### src/rtl/param_processor_pkg.sv
// param_processor_pkg: opcodes, FSM state encoding and decode helpers shared by the processor and its ALU.
package param_processor_pkg;

    localparam logic [3:0] OP_MV  = 4'd0;
    localparam logic [3:0] OP_MVI = 4'd1;
    localparam logic [3:0] OP_ADD = 4'd2;
    localparam logic [3:0] OP_SUB = 4'd3;
    localparam logic [3:0] OP_OR  = 4'd4;
    localparam logic [3:0] OP_AND = 4'd5;
    localparam logic [3:0] OP_XOR = 4'd6;
    localparam logic [3:0] OP_NOT = 4'd7;
    localparam logic [3:0] OP_NEG = 4'd8;
    localparam logic [3:0] OP_SHL = 4'd9;
    localparam logic [3:0] OP_SHR = 4'd10;

    localparam logic [1:0] IDLE = 2'd0;
    localparam logic [1:0] T1   = 2'd1;
    localparam logic [1:0] T2   = 2'd2;
    localparam logic [1:0] T3   = 2'd3;

    function automatic logic is_binary(input logic [3:0] op);
        return op >= OP_ADD && op <= OP_XOR;
    endfunction

    function automatic logic is_legal(input logic [3:0] op);
        return op <= OP_SHR;
    endfunction

endpackage

### src/rtl/param_processor_alu.sv
// param_processor_alu: combinational ALU; unary ops use a only, Z/C derived from the result.
module param_processor_alu
    import param_processor_pkg::*;
#(
    parameter int DATA_W = 16
) (
    input  logic [3:0]        op,
    input  logic [DATA_W-1:0] a,
    input  logic [DATA_W-1:0] b,
    output logic [DATA_W-1:0] result,
    output logic              z,
    output logic              c
);

    always_comb begin
        result = b;
        c      = 1'b0;
        case (op)
            OP_ADD:  {c, result} = {1'b0, a} + {1'b0, b};
            OP_SUB:  begin
                result = a - b;
                c      = a < b;
            end
            OP_OR:   result = a | b;
            OP_AND:  result = a & b;
            OP_XOR:  result = a ^ b;
            OP_NOT:  result = ~a;
            OP_NEG:  result = '0 - a;
            OP_SHL:  {c, result} = {a, 1'b0};
            OP_SHR:  {result, c} = {1'b0, a};
            default: result = b;
        endcase
    end

    assign z = result == '0;

endmodule

### src/rtl/param_processor.sv
// param_processor: multi-cycle register-file processor with run/done/busy handshake,
// Z/C flags, illegal-opcode detection and a read-only register view port.
module param_processor
    import param_processor_pkg::*;
#(
    parameter int DATA_W = 16,
    parameter int NREGS = 8,
    localparam int REG_IDX_W = $clog2(NREGS)
) (
    input  logic                 clk,
    input  logic                 reset,
    input  logic                 run,
    input  logic [DATA_W-1:0]    dataIn,
    output logic                 done,
    output logic                 busy,
    output logic                 illegal,
    output logic [DATA_W-1:0]    bus,
    input  logic [REG_IDX_W-1:0] regSel,
    output logic [DATA_W-1:0]    regOut,
    output logic                 flagZ,
    output logic                 flagC
);

    logic [1:0]           state_q, state_d;
    logic [3:0]           op_q, op_d;
    logic [REG_IDX_W-1:0] x_q, x_d, y_q, y_d;
    logic [DATA_W-1:0]    a_q, a_d, g_q, g_d;
    logic                 zs_q, zs_d, cs_q, cs_d, z_q, z_d, c_q, c_d;
    logic [DATA_W-1:0]    r_q [NREGS];
    logic [DATA_W-1:0]    r_d [NREGS];
    logic [DATA_W-1:0]    alu_res;
    logic                 alu_z, alu_c;
    logic                 legal, bin, mov, unary, wr;

    assign legal = is_legal(op_q);
    assign bin   = is_binary(op_q);
    assign mov   = op_q <= OP_MVI;
    assign unary = legal && !bin && !mov;

    // ALU b always taps R[Y] directly so the unary T2 path (bus = alu) has no loop.
    param_processor_alu #(.DATA_W(DATA_W)) u_alu (
        .op     (op_q),
        .a      (a_q),
        .b      (r_q[y_q]),
        .result (alu_res),
        .z      (alu_z),
        .c      (alu_c)
    );

    assign bus = state_q == T3 ? g_q :
                 state_q == T2 ? (bin ? r_q[y_q] : alu_res) :
                 state_q == T1 && (op_q == OP_MV || unary) ? r_q[y_q] :
                 state_q == T1 && bin ? r_q[x_q] : dataIn;

    assign done    = (state_q == T1 && (mov || !legal)) || (state_q == T2 && !bin) || state_q == T3;
    assign wr      = (state_q == T1 && mov) || (state_q == T2 && !bin) || state_q == T3;
    assign illegal = state_q == T1 && !legal;
    assign busy    = state_q != IDLE;
    assign regOut  = r_q[regSel];
    assign flagZ   = z_q;
    assign flagC   = c_q;

    always_comb begin
        state_d = state_q == IDLE ? (run ? T1 : IDLE) :
                  state_q == T1   ? (legal && !mov ? T2 : IDLE) :
                  state_q == T2   ? (bin ? T3 : IDLE) : IDLE;
        op_d  = op_q;
        x_d   = x_q;
        y_d   = y_q;
        a_d   = a_q;
        g_d   = g_q;
        zs_d  = zs_q;
        cs_d  = cs_q;
        z_d   = z_q;
        c_d   = c_q;
        r_d   = r_q;
        if (state_q == IDLE && run) begin
            op_d = dataIn[DATA_W-1 -: 4];
            x_d  = dataIn[2*REG_IDX_W-1 -: REG_IDX_W];
            y_d  = dataIn[REG_IDX_W-1:0];
        end
        if (state_q == T1 && legal && !mov)
            a_d = bus;
        if (state_q == T2 && bin) begin
            g_d  = alu_res;
            zs_d = alu_z;
            cs_d = alu_c;
        end
        if (state_q == T2 && !bin) begin
            z_d = alu_z;
            c_d = alu_c;
        end
        if (state_q == T3) begin
            z_d = zs_q;
            c_d = cs_q;
        end
        if (wr)
            r_d[x_q] = bus;
    end

    always_ff @(posedge clk) begin
        if (reset) begin
            state_q <= IDLE;
            op_q    <= '0;
            x_q     <= '0;
            y_q     <= '0;
            a_q     <= '0;
            g_q     <= '0;
            zs_q    <= 1'b0;
            cs_q    <= 1'b0;
            z_q     <= 1'b0;
            c_q     <= 1'b0;
            r_q     <= '{default: '0};
        end else begin
            state_q <= state_d;
            op_q    <= op_d;
            x_q     <= x_d;
            y_q     <= y_d;
            a_q     <= a_d;
            g_q     <= g_d;
            zs_q    <= zs_d;
            cs_q    <= cs_d;
            z_q     <= z_d;
            c_q     <= c_d;
            r_q     <= r_d;
        end
    end

endmodule

### config.mk
export PLATFORM = asap7
export DESIGN_NAME = param_processor
export DESIGN_NICKNAME = d
export VERILOG_FILES = /design/src/rtl/param_processor_pkg.sv /design/src/rtl/param_processor_alu.sv /design/src/rtl/param_processor.sv
export SDC_FILE = /design/constraint.sdc
export NUM_CORES = 1
export LEC_CHECK = 0
export ABC_CLOCK_PERIOD_IN_PS = 1340
export BUFFER_PORTS_ARGS = -buffer_cell BUFx2_ASAP7_75t_R
export CAP_MARGIN = 20
export CORE_ASPECT_RATIO = 0.6
export CORE_MARGIN = 2
export CORE_UTILIZATION = 50
export CORNER = BC
export DETAILED_ROUTE_END_ITERATION = 7
export GPL_TIMING_DRIVEN = 1
export PLACE_DENSITY = 0.81
export SYNTH_ARGS = -nofsm -noshare
export SYNTH_HDL_FRONTEND = slang
export SYNTH_SLANG_ARGS = --single-unit
### constraint.sdc
# times in ps, capacitances in fF
create_clock -name clk -period 1340 [get_ports clk]
set_clock_uncertainty 10 [all_clocks]
set_input_delay 268 -clock clk [delete_from_list [all_inputs] [get_ports clk]]
set_output_delay 268 -clock clk [all_outputs]
set_load 3 [all_outputs]
==> results by group, run 1 <==
Outcome
  • Result of the run: finished clean

Route
  • 1st-iter DRT viols: between 800 and 900
  • WL final: 6697 um
  • DRC: 0
  • WL/cell: 3.280 um
  • Vias: a little over 20000
  • Pre-antenna DRT Iters: 4
  • Routed Antenna Nets: 0
  • Via-to-Cell Ratio: slightly below 10

Clock tree
  • Root buffer cell: BUFx8
  • Latest clock arrival within the worst-skew pair: 68 ps
  • # hold bufs at CTS: 0
  • Cts bufs inserted: 17
  • Clk slew on worst S/H paths: roughly 14 ps
  • Clk buf depth: 2
  • Post-CTS setup buffer count: 0
  • Total clock sinks: 176
  • H-Tree Depth: 4
  • CTS tree: built
  • CTS resizes: 0

Placement
  • Cell count after placement: between 2000 and 2500
  • Gp weighted congestion: 0.6714
  • Detailed placement HPWL: about 4700 um
  • IO buf count: 58
  • Setup WS pre-CTS: between 500 and 600 ps

Die
  • Die H: 20.44 um
  • Die W: between 30 and 40 um
  • # rows: 60
  • Core Region: approximately 440 sq um
  • Die area: between 600 and 700 sq um
  • Initial cell density of the core: between 50% and 60%
  • I/O pin cnt: 59

Global routing
  • Total global routing overflow: 0
  • Vias in the first global route: ~17000
  • Largest net degree at the start of global routing: 86
  • GRT Util Overall: between 10% and 20%
  • First-pass GRT wire length: slightly below 10000 um

Yosys
  • Synth cell types: 51
  • Syn_area_per_cell: 0.1139 sq um
  • Mapped Area: 225.2 sq um
  • Mapped Cells: just under 2000
  • Area leader, netlist: DFFHQNx1
  • Async SR Flop Fraction: 0%
  • Syn Nets: 2002
  • Top post-synthesis cells by area: DFFHQNx1, OA211x2, NAND2x1, AO21x1, BUFx2
  • Seq/Total Area, Yosys: 22.79%
  • Post-synth top area share: between 20% and 30%
  • Most used DFF post-synth: DFFHQNx1
  • Synth warn: 1
  • #FFs+latches synth: 176

STA
  • RSZ-0062 raised after global routing: no
  • Max-slew headroom: a little under a tenth
  • Tcrit/Tclk final: just under 70%
  • Min Hold Slack: roughly 34 ps
  • Post-route minimum period: 920.6 ps
  • Slew @ Worst Pin: just under 300 ps
  • Final Max Slew Viols: 0
  • Setup WS post-layout: about 420 ps
  • Final Hold Fails: 0
  • Setup_tns: 0 ps
  • Fmax: 1086 MHz
  • Final setup vio count: 0

Hold path
  • WHS Endpoint: cs_q
  • Hold wc startpoint: cs_q
  • Tightest Hold Check Type: reg2reg
  • Worst Hold Depth: 1

Job
  • Max-cap viol count: 0

Cells and area
  • P&R area growth vs syn: 1.139%
  • Number of fill cells in the layout: between 2000 and 2500
  • Multi-input gate area: about 150 sq um
  • Final std cells w/o fill: approximately 2000
  • Share of cells above drive strength 1: roughly a third
  • Final nets: about 1900
  • FF/Latch Area: approximately 50 sq um
  • Commonest non-fill, non-tap cell in the layout: NAND2x1
  • Commonest non-fill, non-tap cells in the layout: NAND2x1, OA211x2, AO21x1
  • # diodes: 0

Setup path
  • Critical Setup Path Class: reg2out
  • Register-to-Register Path Depth: 16
  • CP Launch Type: flop
  • CP Data Arrival Time: between 600 and 700 ps
  • Worst r2r src: y_q[1]
  • Worst setup EP type: primary output
  • Critical Path Fanout Max: 25
  • CP Data Required Time: between 1000 and 1500 ps
  • Reg2reg end: flagZ
  • Flop-to-flop setup slack: approximately 730 ps

Power and ir drop
  • PwrDens: between 3000 and 4000 nW/um^2
  • Tot Pwr: 0.6984 mW
  • Pleak: 158.3 nW
  • VDD IR max: 1.668 mV
-- Yosys cell counts (all sizes together) (2+ instances only) --
| cell type | n |
|---|---|
| DFFHQN | 176 |
| AOI211 | 12 |
| OA33 | 3 |
| AO32 | 14 |
| OA21 | 69 |
| OA22 | 2 |
| OA31 | 5 |
| AND3 | 62 |
| OR4 | 10 |
| AO21 | 178 |
| OAI21 | 19 |
| NOR2 | 69 |
| MAJ | 22 |
| INV | 173 |
| OA211 | 296 |
| AND4 | 17 |
| AOI21 | 18 |
| NOR3 | 2 |
| XNOR2 | 24 |
| BUF | 183 |
| XOR2 | 7 |
| OR5 | 3 |
| OR3 | 89 |
| AO211 | 6 |
| NAND3 | 8 |
| AOI221 | 6 |
| AND5 | 3 |
| AO22 | 18 |
| AND2 | 72 |
| FA | 2 |
| AO221 | 51 |
| OR2 | 35 |
| NAND2 | 303 |
| OAI22 | 4 |
| AO222 | 13 |
-- logic make-up after synthesis --
| family | after synthesis | share of synthesized area (%) |
|---|---|---|
| compound gates | 718 | 36.93 |
| simple gates | 673 | 26.81 |
| buf+inv | 356 | 9.775 |
| flops | 176 | 22.79 |
| xor+xnor | 31 | 2.233 |
| fa+ha+maj | 24 | 1.463 |
-- power by group --
| group | switching, mW | leakage, nW | internal (mW) |
|---|---|---|---|
| logic | 0.126 | 122 | 0.112 |
| registers | 0.0145 | 29.1 | 0.205 |
| clock network | 0.0954 | 7.15 | 0.145 |
-- flip-flops by register name, indices dropped and copies added (netlist names) --
| name | flops |
|---|---|
| a_q | 16 |
| cs_q | 1 |
| flagC | 1 |
| flagZ | 1 |
| g_q | 16 |
| op_q | 4 |
| r_q | 128 |
| state_q | 2 |
| x_q | 3 |
| y_q | 3 |
| zs_q | 1 |
-- worst max-delay path by stage --
stage                           end  slack (ps)  startpoint  cells past startpoint
after floorplan             bus[12]         657      y_q[1]                     17
after global placement    regOut[4]         506   regSel[0]                      7
after detailed placement    bus[12]         501      y_q[0]                     16
after CTS                   bus[12]         434      y_q[0]                     16
after global routing        bus[12]         409      y_q[0]                     16
final                       bus[12]         419      y_q[1]                     16
-- per-layer routing --
metal	track usage [%]	part of all wire [%]	wire, um	vias up
M1	-	-	-	6893
M2	28.03	32	2169	10670
M3	22.38	44	2969	2463
M4	6.271	21	1402	244
M5	1.640	2.0	137	27
M6	0	0.27	18	0
M7	0	0	0	-
-- critical path, cell delays in order, from the launching register on --
cell      delay, ps
DFFHQNx1        103
INVx1            68
AND2x2           47
AO32x1           40
OA21x2           23
FAx1             18
INVx1            20
OR3x1            25
AO221x1          23
OA211x2          30
OR2x2            22
OA221x2          25
XOR2x2           26
AO221x1          26
AO21x1           16
OA21x2           28
BUFx2            23
-- cell type report --
| cell class | instances | area share, % |
|---|---|---|
| inverters | 173 | 3.335 |
| repair buffers | 64 | 2.087 |
| multi-input cells | 1446 | 66.68 |
| well taps | 151 | 1.933 |
| clock inverters | 8 | 0.5249 |
| clock buffers | 24 | 2.893 |
| flip-flops and latches | 176 | 22.55 |
-- per-stage QoR --
step	instance area [sq um]	utilization (%)
after floorplan	225.2	-
after global placement	220.0	49.70
after detailed placement	220.0	49.70
after CTS	227.8	51.46
after global routing	227.8	51.46
final	227.8	51.46
Note: power is estimated with default switching activity, not from simulation.
==> run 2: changes to the inputs <==
Settings changed: ABC_AREA set to 1, ABC_CLOCK_PERIOD_IN_PS 1340 to 855.
Clock period 1340 ps to 855 ps, I/O delays scaled along.
==> run 2 against run 1 <==
Count of clock-buffer cells in the layout shrank 1; hold slack worse by 1.9 ps; setup slack worse by 390 ps; sequential cell count unchanged; global-route usage grew 1.1 points; largest cell class unchanged; synthesized area is 6.5% higher; critical endpoint is now bus[14]; combinational power rose by 110%; sequential share of layout area fell by 1.5 points; critical path depth rose by 4; total power grew 75%; first-iteration DRC count down 35%; clock power is 55% higher.
==> results by group, run 2 <==
Outcome
  • Result of the run: finished clean

STA
  • Final Hold Fails: 0 (unchanged)
  • RSZ-0062 raised after global routing: no
  • Final Max Slew Viols: 0 (unchanged)
  • Setup_tns: 0 ps (unchanged)
  • Max-slew headroom: 30.12% (+21 points)
  • Slew @ Worst Pin: 223.6 ps (-66.62 ps)
  • Tcrit/Tclk final: between 90% and 100%
  • Fmax: about 1200 MHz
  • Post-route minimum period: between 800 and 900 ps
  • Final setup vio count: 0 (unchanged)

Clock tree
  • Post-CTS setup buffer count: 0 (unchanged)
  • Root buffer cell: BUFx8
  • Latest clock arrival within the worst-skew pair: 65 ps (-2 ps)
  • CTS resizes: 0 (unchanged)
  • H-Tree Depth: 4 (unchanged)
  • Clk slew on worst S/H paths: 12 ps (-2 ps)
  • CTS tree: built
  • Clk buf depth: 2 (unchanged)
  • # hold bufs at CTS: 0 (unchanged)
  • Total clock sinks: 176 (unchanged)
  • Cts bufs inserted: 17 (unchanged)

Die
  • # rows: 62 (+3.3%)
  • Initial cell density of the core: 50.85% (about the same)
  • Die H: 20.97 um (+2.6%)
  • Die W: 32.28 um (+2.8%)
  • I/O pin cnt: 59 (unchanged)
  • Core Region: 471.9 sq um (+6.6%)
  • Die area: 676.8 sq um (+5.5%)

Route
  • DRC: 0 (unchanged)
  • 1st-iter DRT viols: 561 (-35%)
  • Routed Antenna Nets: 0 (unchanged)
  • WL/cell: 3.316 um (+1.1%)
  • Pre-antenna DRT Iters: 4 (unchanged)
  • M3 wire len: 3172 um (+6.8%)
  • Vias: 21170 (+4.3%)
  • DR WL M4: 1764 um (+26%)
  • WL final: 7533 um (+12%)
  • Via-to-Cell Ratio: 9.320 (-6.2%)
  • DRT M2 WL: 2334 um (+7.6%)

Setup path
  • Critical Setup Path Class: reg2out
  • Worst setup EP type: primary output
  • Register-to-Register Path Depth: 10 (-6)
  • CP Launch Type: flop
  • Reg2reg end: r_q[7]
  • Critical Path Fanout Max: 32 (+28%)
  • Flop-to-flop setup slack: 247 ps (-480 ps)
  • CP Data Required Time: 674 ps (-388 ps)
  • CP Data Arrival Time: 643 ps (about the same)
  • Worst r2r src: state_q[0]

Cells and area
  • Final nets: 2128 (+12%)
  • Most flops, register: r_q
  • Number of fill cells in the layout: 2359 (+9.4%)
  • Top Registers: r_q x128, a_q x16, g_q x16
  • Share of cells above drive strength 1: 18.53% (-16 points)
  • Final std cells w/o fill: 2272 (+11%)
  • FF/Latch Area: 51.35 sq um (about the same)
  • Max FFs per register: 128 (unchanged)
  • P&R area growth vs syn: 1.714%
  • Multi-input gate area: 165.2 sq um (+8.8%)
  • # diodes: 0 (unchanged)
  • Commonest non-fill, non-tap cell in the layout: AO21x1
  • Commonest non-fill, non-tap cells in the layout: AO21x1, AOI21x1, INVx1, NAND2x1, NOR2x1

Yosys
  • #FFs+latches synth: 176 (unchanged)
  • Mapped Area: 239.9 sq um (+6.5%)
  • Synth warn: 1 (unchanged)
  • Post-synth top cells: AO21x1, AOI21x1, INVx1
  • Mapped Cells: 2163 (+9.4%)
  • Synth cell types: 43 (-16%)
  • Top post-synthesis cells by area: DFFHQNx1, AO21x1, AOI21x1, NAND2x1, OAI21x1
  • Most used DFF post-synth: DFFHQNx1
  • Seq/Total Area, Yosys: 21.39% (-1.4 points)
  • Area leader, netlist: DFFHQNx1
  • Async SR Flop Fraction: 0% (unchanged)
  • Top-count cell post-synth: AO21x1
  • Syn Nets: 2187 (+9.2%)
  • Syn_area_per_cell: 0.1109 sq um (-2.6%)
  • Post-synth top area share: 21.39% (-1.4 points)

Power and ir drop
  • Cell Int Power: 0.7219 mW (+56%)
  • Sequential share of power: 28.6% (-2.9 points)
  • PwrDens: 5007 nW/um^2 (+63%)
  • VDD IR max: 3.374 mV (+100%)
  • P_sw: 0.4998 mW (+110%)
  • Logic pwr share: 40.9% (+6.8 points)
  • Clock Power Share: 30.5% (-3.9 points)
  • Sw Ratio: 40.90% (+7.1 points)
  • Pleak: 155.2 nW (-1.9%)

Placement
  • IO buf count: 58 (unchanged)
  • Detailed placement HPWL: 5459 um (+16%)
  • Cell count after placement: 2241 (+11%)
  • Gp weighted congestion: 0.6763 (+0.73%)

Global routing
  • Largest net degree at the start of global routing: 68 (-21%)
  • First-pass GRT wire length: 10850 um (+12%)
  • GRT Util Overall: 13.01% (+1.1 points)
  • Vias in the first global route: 18230 (+9.3%)
  • Total global routing overflow: 0 (unchanged)

Hold path
  • Worst Hold Depth: 1 (unchanged)
  • Tightest Hold Check Type: reg2reg
  • WHS Endpoint: g_q[8]
  • Hold wc startpoint: g_q[8]

Job
  • Max-cap viol count: 0 (unchanged)
-- run 2: changes by cell type after synthesis, sizes merged, moves of 31 or more --
cell,before,now
OA211,296,25
AO21,178,432
AOI21,18,260
OAI21,19,141
NOR2,69,190
NAND2,303,211
OR3,89,1
OA21,69,133
AND3,62,19
AO221,51,10
INV,173,214
BUF,183,152
-- run 2: how the worst max path moves through the flow --
stage | from | end | slack (ps)
6_report | y_q[1] | bus[14] | 31
5_1_grt | y_q[1] | bus[14] | 18
4_1_cts | y_q[1] | bus[14] | 54
3_5_place_dp | y_q[1] | bus[14] | 123
3_3_place_gp | y_q[1] | bus[14] | 131
2_1_floorplan | y_q[0] | bus[10] | 273
-- run 2: power groups by stage --
stage / clock, mW / combinational [mW] / sequential (mW)
finish: 0.373 / 0.500 / 0.349
global route: 0.381 / 0.512 / 0.349
CTS: 0.372 / 0.489 / 0.348
detailed placement: 0 / 0.487 / 0.358
global placement: 0 / 0.482 / 0.357
floorplan: 0 / 0.439 / 0.349
-- run 2: worst max-delay path: stages (launching register included) --
cell and delay (ps):
DFFHQNx2 91, INVx4 61, AOI21x1 26, AOI21x1 15
NAND2x1 15, NAND2x1 21, INVx1 21, FAx1 32
NOR2x1 21, OAI21x1 25, OAI21x1 23, NAND3x1 27
NAND2x1 12, AOI21x1 11, AOI21x1 10, NAND2x1 16
AND2x2 18, INVx1 5, AO22x1 45, INVx1 15
BUFx2 19
-- run 2: cells by family after synthesis --
logic type,count (synthesis),synth area share [%]
buffers and inverters,366,9.759
AOI/OAI and AO/OA,1057,46.16
adders and majority gates,11,0.6624
xor gates and xnor gates,5,0.3342
DFF,176,21.39
and+or+nand+nor,548,21.69
-- run 2: final cells by class --
class	instances	area share, %
inverter	214	3.955
timing repair buffer	74	2.354
clock inverter	8	0.4063
tap	156	1.864
sequential	176	21.04
clock buffer	23	2.688
multi-input combinational	1621	67.69
-- run 2: layer usage --
metal	vias up	share of wire, %	global-route usage, %
M7	-	0	0
M6	0	0.54	0.1613
M5	37	2.9	2.676
M4	255	23	8.283
M3	2543	42	22.87
M2	11040	31	30.00
M1	7300	-	-
-- run 2: through the flow --
step / hold slack [ps] / setup slack, ps / utilization [%] / total power, mW / instance area (sq um)
floorplan: 28.70 / 273.0 / - / 0.7872 / 239.9
global placement: 31.25 / 130.6 / 50.12 / 0.8389 / 236.5
detailed placement: 30.67 / 123.0 / 50.12 / 0.8447 / 236.5
CTS: 31.62 / 54.35 / 51.72 / 1.209 / 244.0
global route: 33.47 / 17.93 / 51.72 / 1.242 / 244.0
finish: 32.07 / 31.45 / 51.72 / 1.222 / 244.0
==> run 3: changes to the inputs <==
Settings changed: PLACE_DENSITY 0.81 to 0.69.
==> run 3 against run 2 <==
The flow now finishes with violations (slew limit); wire length grew 4.0%; sequential cell count did not move; cell area up 0.45%; final cell count unchanged; critical path depth decreased by 1; die area stayed put; critical path type unchanged; critical endpoint unchanged; highest routed layer unchanged.
==> results by group, run 3 (same netlist as run 2, synthesis figures left out) <==
Route
  • Vias: 21160 (-0.076%)
  • Via-to-Cell Ratio: 9.313 (about the same)
  • WL final: 7832 um (+4.0%)
  • WL/cell: 3.447 um (+4.0%)
  • 1st-iter DRT viols: 429 (-24%)
  • M3 wire len: 3365 um (+6.1%)
  • DRC: 0 (unchanged)
  • Pre-antenna DRT Iters: 4 (unchanged)
  • DR WL M4: 1542 um (-13%)
  • DR top layer: M6
  • DRT M2 WL: 2744 um (+18%)
  • Routed Antenna Nets: 0 (unchanged)

Setup path
  • CP Data Arrival Time: 647 ps (+4 ps)
  • Worst setup EP type: primary output
  • Critical Setup Path Class: reg2out
  • CP Data Required Time: 674 ps (about the same)
  • CP Launch Type: flop
  • Critical Path Fanout Max: 67 (+110%)

STA
  • Final Max Slew Viols: 32 (+32)
  • Tcrit/Tclk final: 96.80% (+0.48 points)
  • Final setup vio count: 0 (unchanged)
  • RSZ-0062 raised after global routing: no
  • Max-slew headroom: -13.15% (-43 points)
  • Final Hold Fails: 0 (unchanged)
  • Post-route minimum period: 827.6 ps (+4.070 ps)
  • Setup_tns: 0 ps (unchanged)
  • Fmax: 1208 MHz (-0.49%)
  • Slew @ Worst Pin: 362.1 ps (+138.5 ps)

Clock tree
  • Latest clock arrival within the worst-skew pair: 70 ps (+5 ps)
  • Clk slew on worst S/H paths: 14 ps (+2 ps)
  • Cts bufs inserted: 17 (unchanged)
  • H-Tree Depth: 4 (unchanged)
  • Post-CTS setup buffer count: 0 (unchanged)
  • Total clock sinks: 176 (unchanged)
  • CTS resizes: 0 (unchanged)
  • # hold bufs at CTS: 0 (unchanged)
  • CTS tree: built
  • Clk buf depth: 2 (unchanged)
  • Root buffer cell: BUFx8

Cells and area
  • Multi-input gate area: 165.2 sq um (unchanged)
  • Most flops, register: r_q
  • Final nets: 2127 (-0.047%)
  • Commonest non-fill, non-tap cell in the layout: AO21x1
  • Number of fill cells in the layout: 2543 (+7.8%)
  • # diodes: 0 (unchanged)
  • FF/Latch Area: 51.35 sq um (unchanged)
  • Top Registers: r_q x128, a_q x16, g_q x16
  • Commonest non-fill, non-tap cells in the layout: AO21x1, AOI21x1, INVx1, NAND2x1, NOR2x1
  • Max FFs per register: 128 (unchanged)
  • Post-route cell area: 245.1 sq um (+0.45%)
  • P&R area growth vs syn: 2.176%
  • Final std cells w/o fill: 2272 (unchanged)
  • Share of cells above drive strength 1: 18.53% (unchanged)

Hold path
  • Tightest Hold Check Type: reg2reg

Job
  • Max-cap viol count: 0 (unchanged)

Placement
  • Detailed placement HPWL: 5555 um (+1.8%)
  • IO buf count: 58 (unchanged)
  • Gp weighted congestion: 0.6705 (-0.86%)
  • Area after DPL: 236.5 sq um (about the same)
  • Cell count after placement: 2240 (-0.045%)

Die
  • Die area: 676.8 sq um (unchanged)
  • I/O pin cnt: 59 (unchanged)
  • # rows: 62 (unchanged)
  • Die H: 20.97 um (unchanged)
  • Core Region: 471.9 sq um (unchanged)
  • Initial cell density of the core: 50.85% (unchanged)
  • Die W: 32.28 um (unchanged)

Power and ir drop
  • PwrDens: 5008 nW/um^2 (about the same)
  • VDD IR max: 2.549 mV (-24%)
  • Pleak: 155.1 nW (about the same)

Global routing
  • Largest net degree at the start of global routing: 85 (+25%)
  • Vias in the first global route: 17680 (-3.0%)
  • Total global routing overflow: 0 (unchanged)
  • GRT Util Overall: 13.49% (+0.48 points)
  • First-pass GRT wire length: 11080 um (+2.1%)

Outcome
  • Result of the run: finished with violations
  • Failing checks: slew limit
run 3: cell types whose count changed in the layout (fill, tap and decap cells not counted), sizes merged:
cell / delta
BUF: -6
CKINVDC: +6
run 3: path summary, 6_finish.rpt:
| check | from | to | depth (start not counted) | slack (ps) |
|---|---|---|---|---|
| hold / removal | g_q[8] | g_q[8] | 1 | 33 |
| hold reg to reg | g_q[8] | g_q[8] | 1 | 33 |
| setup reg to reg | state_q[0] | r_q[5] | 10 | 243 |
| setup / recovery | y_q[0] | bus[14] | 19 | 27 |
run 3: critical path, cell delays in order, from the launching register on:
cell,delay [ps]
DFFHQNx2,49
INVx4,19
NAND2x1,56
AND3x1,28
OAI21x1,11
NAND2x2,26
NOR2x2,15
NOR2x1,33
NOR2x1,21
AND2x2,21
NAND2x1,13
NOR2x1,15
OA21x2,20
OAI21x1,9
NAND2x1,14
AND2x2,19
INVx1,6
AO22x1,48
INVx1,12
BUFx2,20
run 3: through the flow:
step	hold slack, ps	power [mW]	utilization (%)	setup slack [ps]
floorplan	28.70	0.7872	-	273.0
global placement	32.37	0.8466	50.11	186.5
detailed placement	32.06	0.8496	50.11	179.1
CTS	32.81	1.212	51.95	109.5
global route	34.39	1.248	51.95	38.07
finish	33.18	1.228	51.95	27.38
run 3: routing by layer:
| metal | global-route usage [%] | vias up |
|---|---|---|
| M1 | - | 7299 |
| M2 | 32.47 | 11340 |
| M3 | 24.29 | 2305 |
| M4 | 7.366 | 197 |
| M5 | 1.850 | 15 |
| M6 | 0 | 0 |
| M7 | 0 | - |
run 3: cell type report:
type | instances | share of cell area, %
Clock buffer | 18 | 2.260
Clock inverter | 14 | 1.285
Inverter | 214 | 3.937
Multi-Input combinational cell | 1621 | 67.38
Sequential cell | 176 | 20.95
Tap cell | 156 | 1.856
Timing Repair Buffer | 73 | 2.331
run 3: power breakdown:
part	leakage [nW]	internal (mW)	switching (mW)	total, mW
Combinational	119	0.172	0.337	0.510
Sequential	29.0	0.328	0.0166	0.344
Clock	7.04	0.204	0.169	0.374
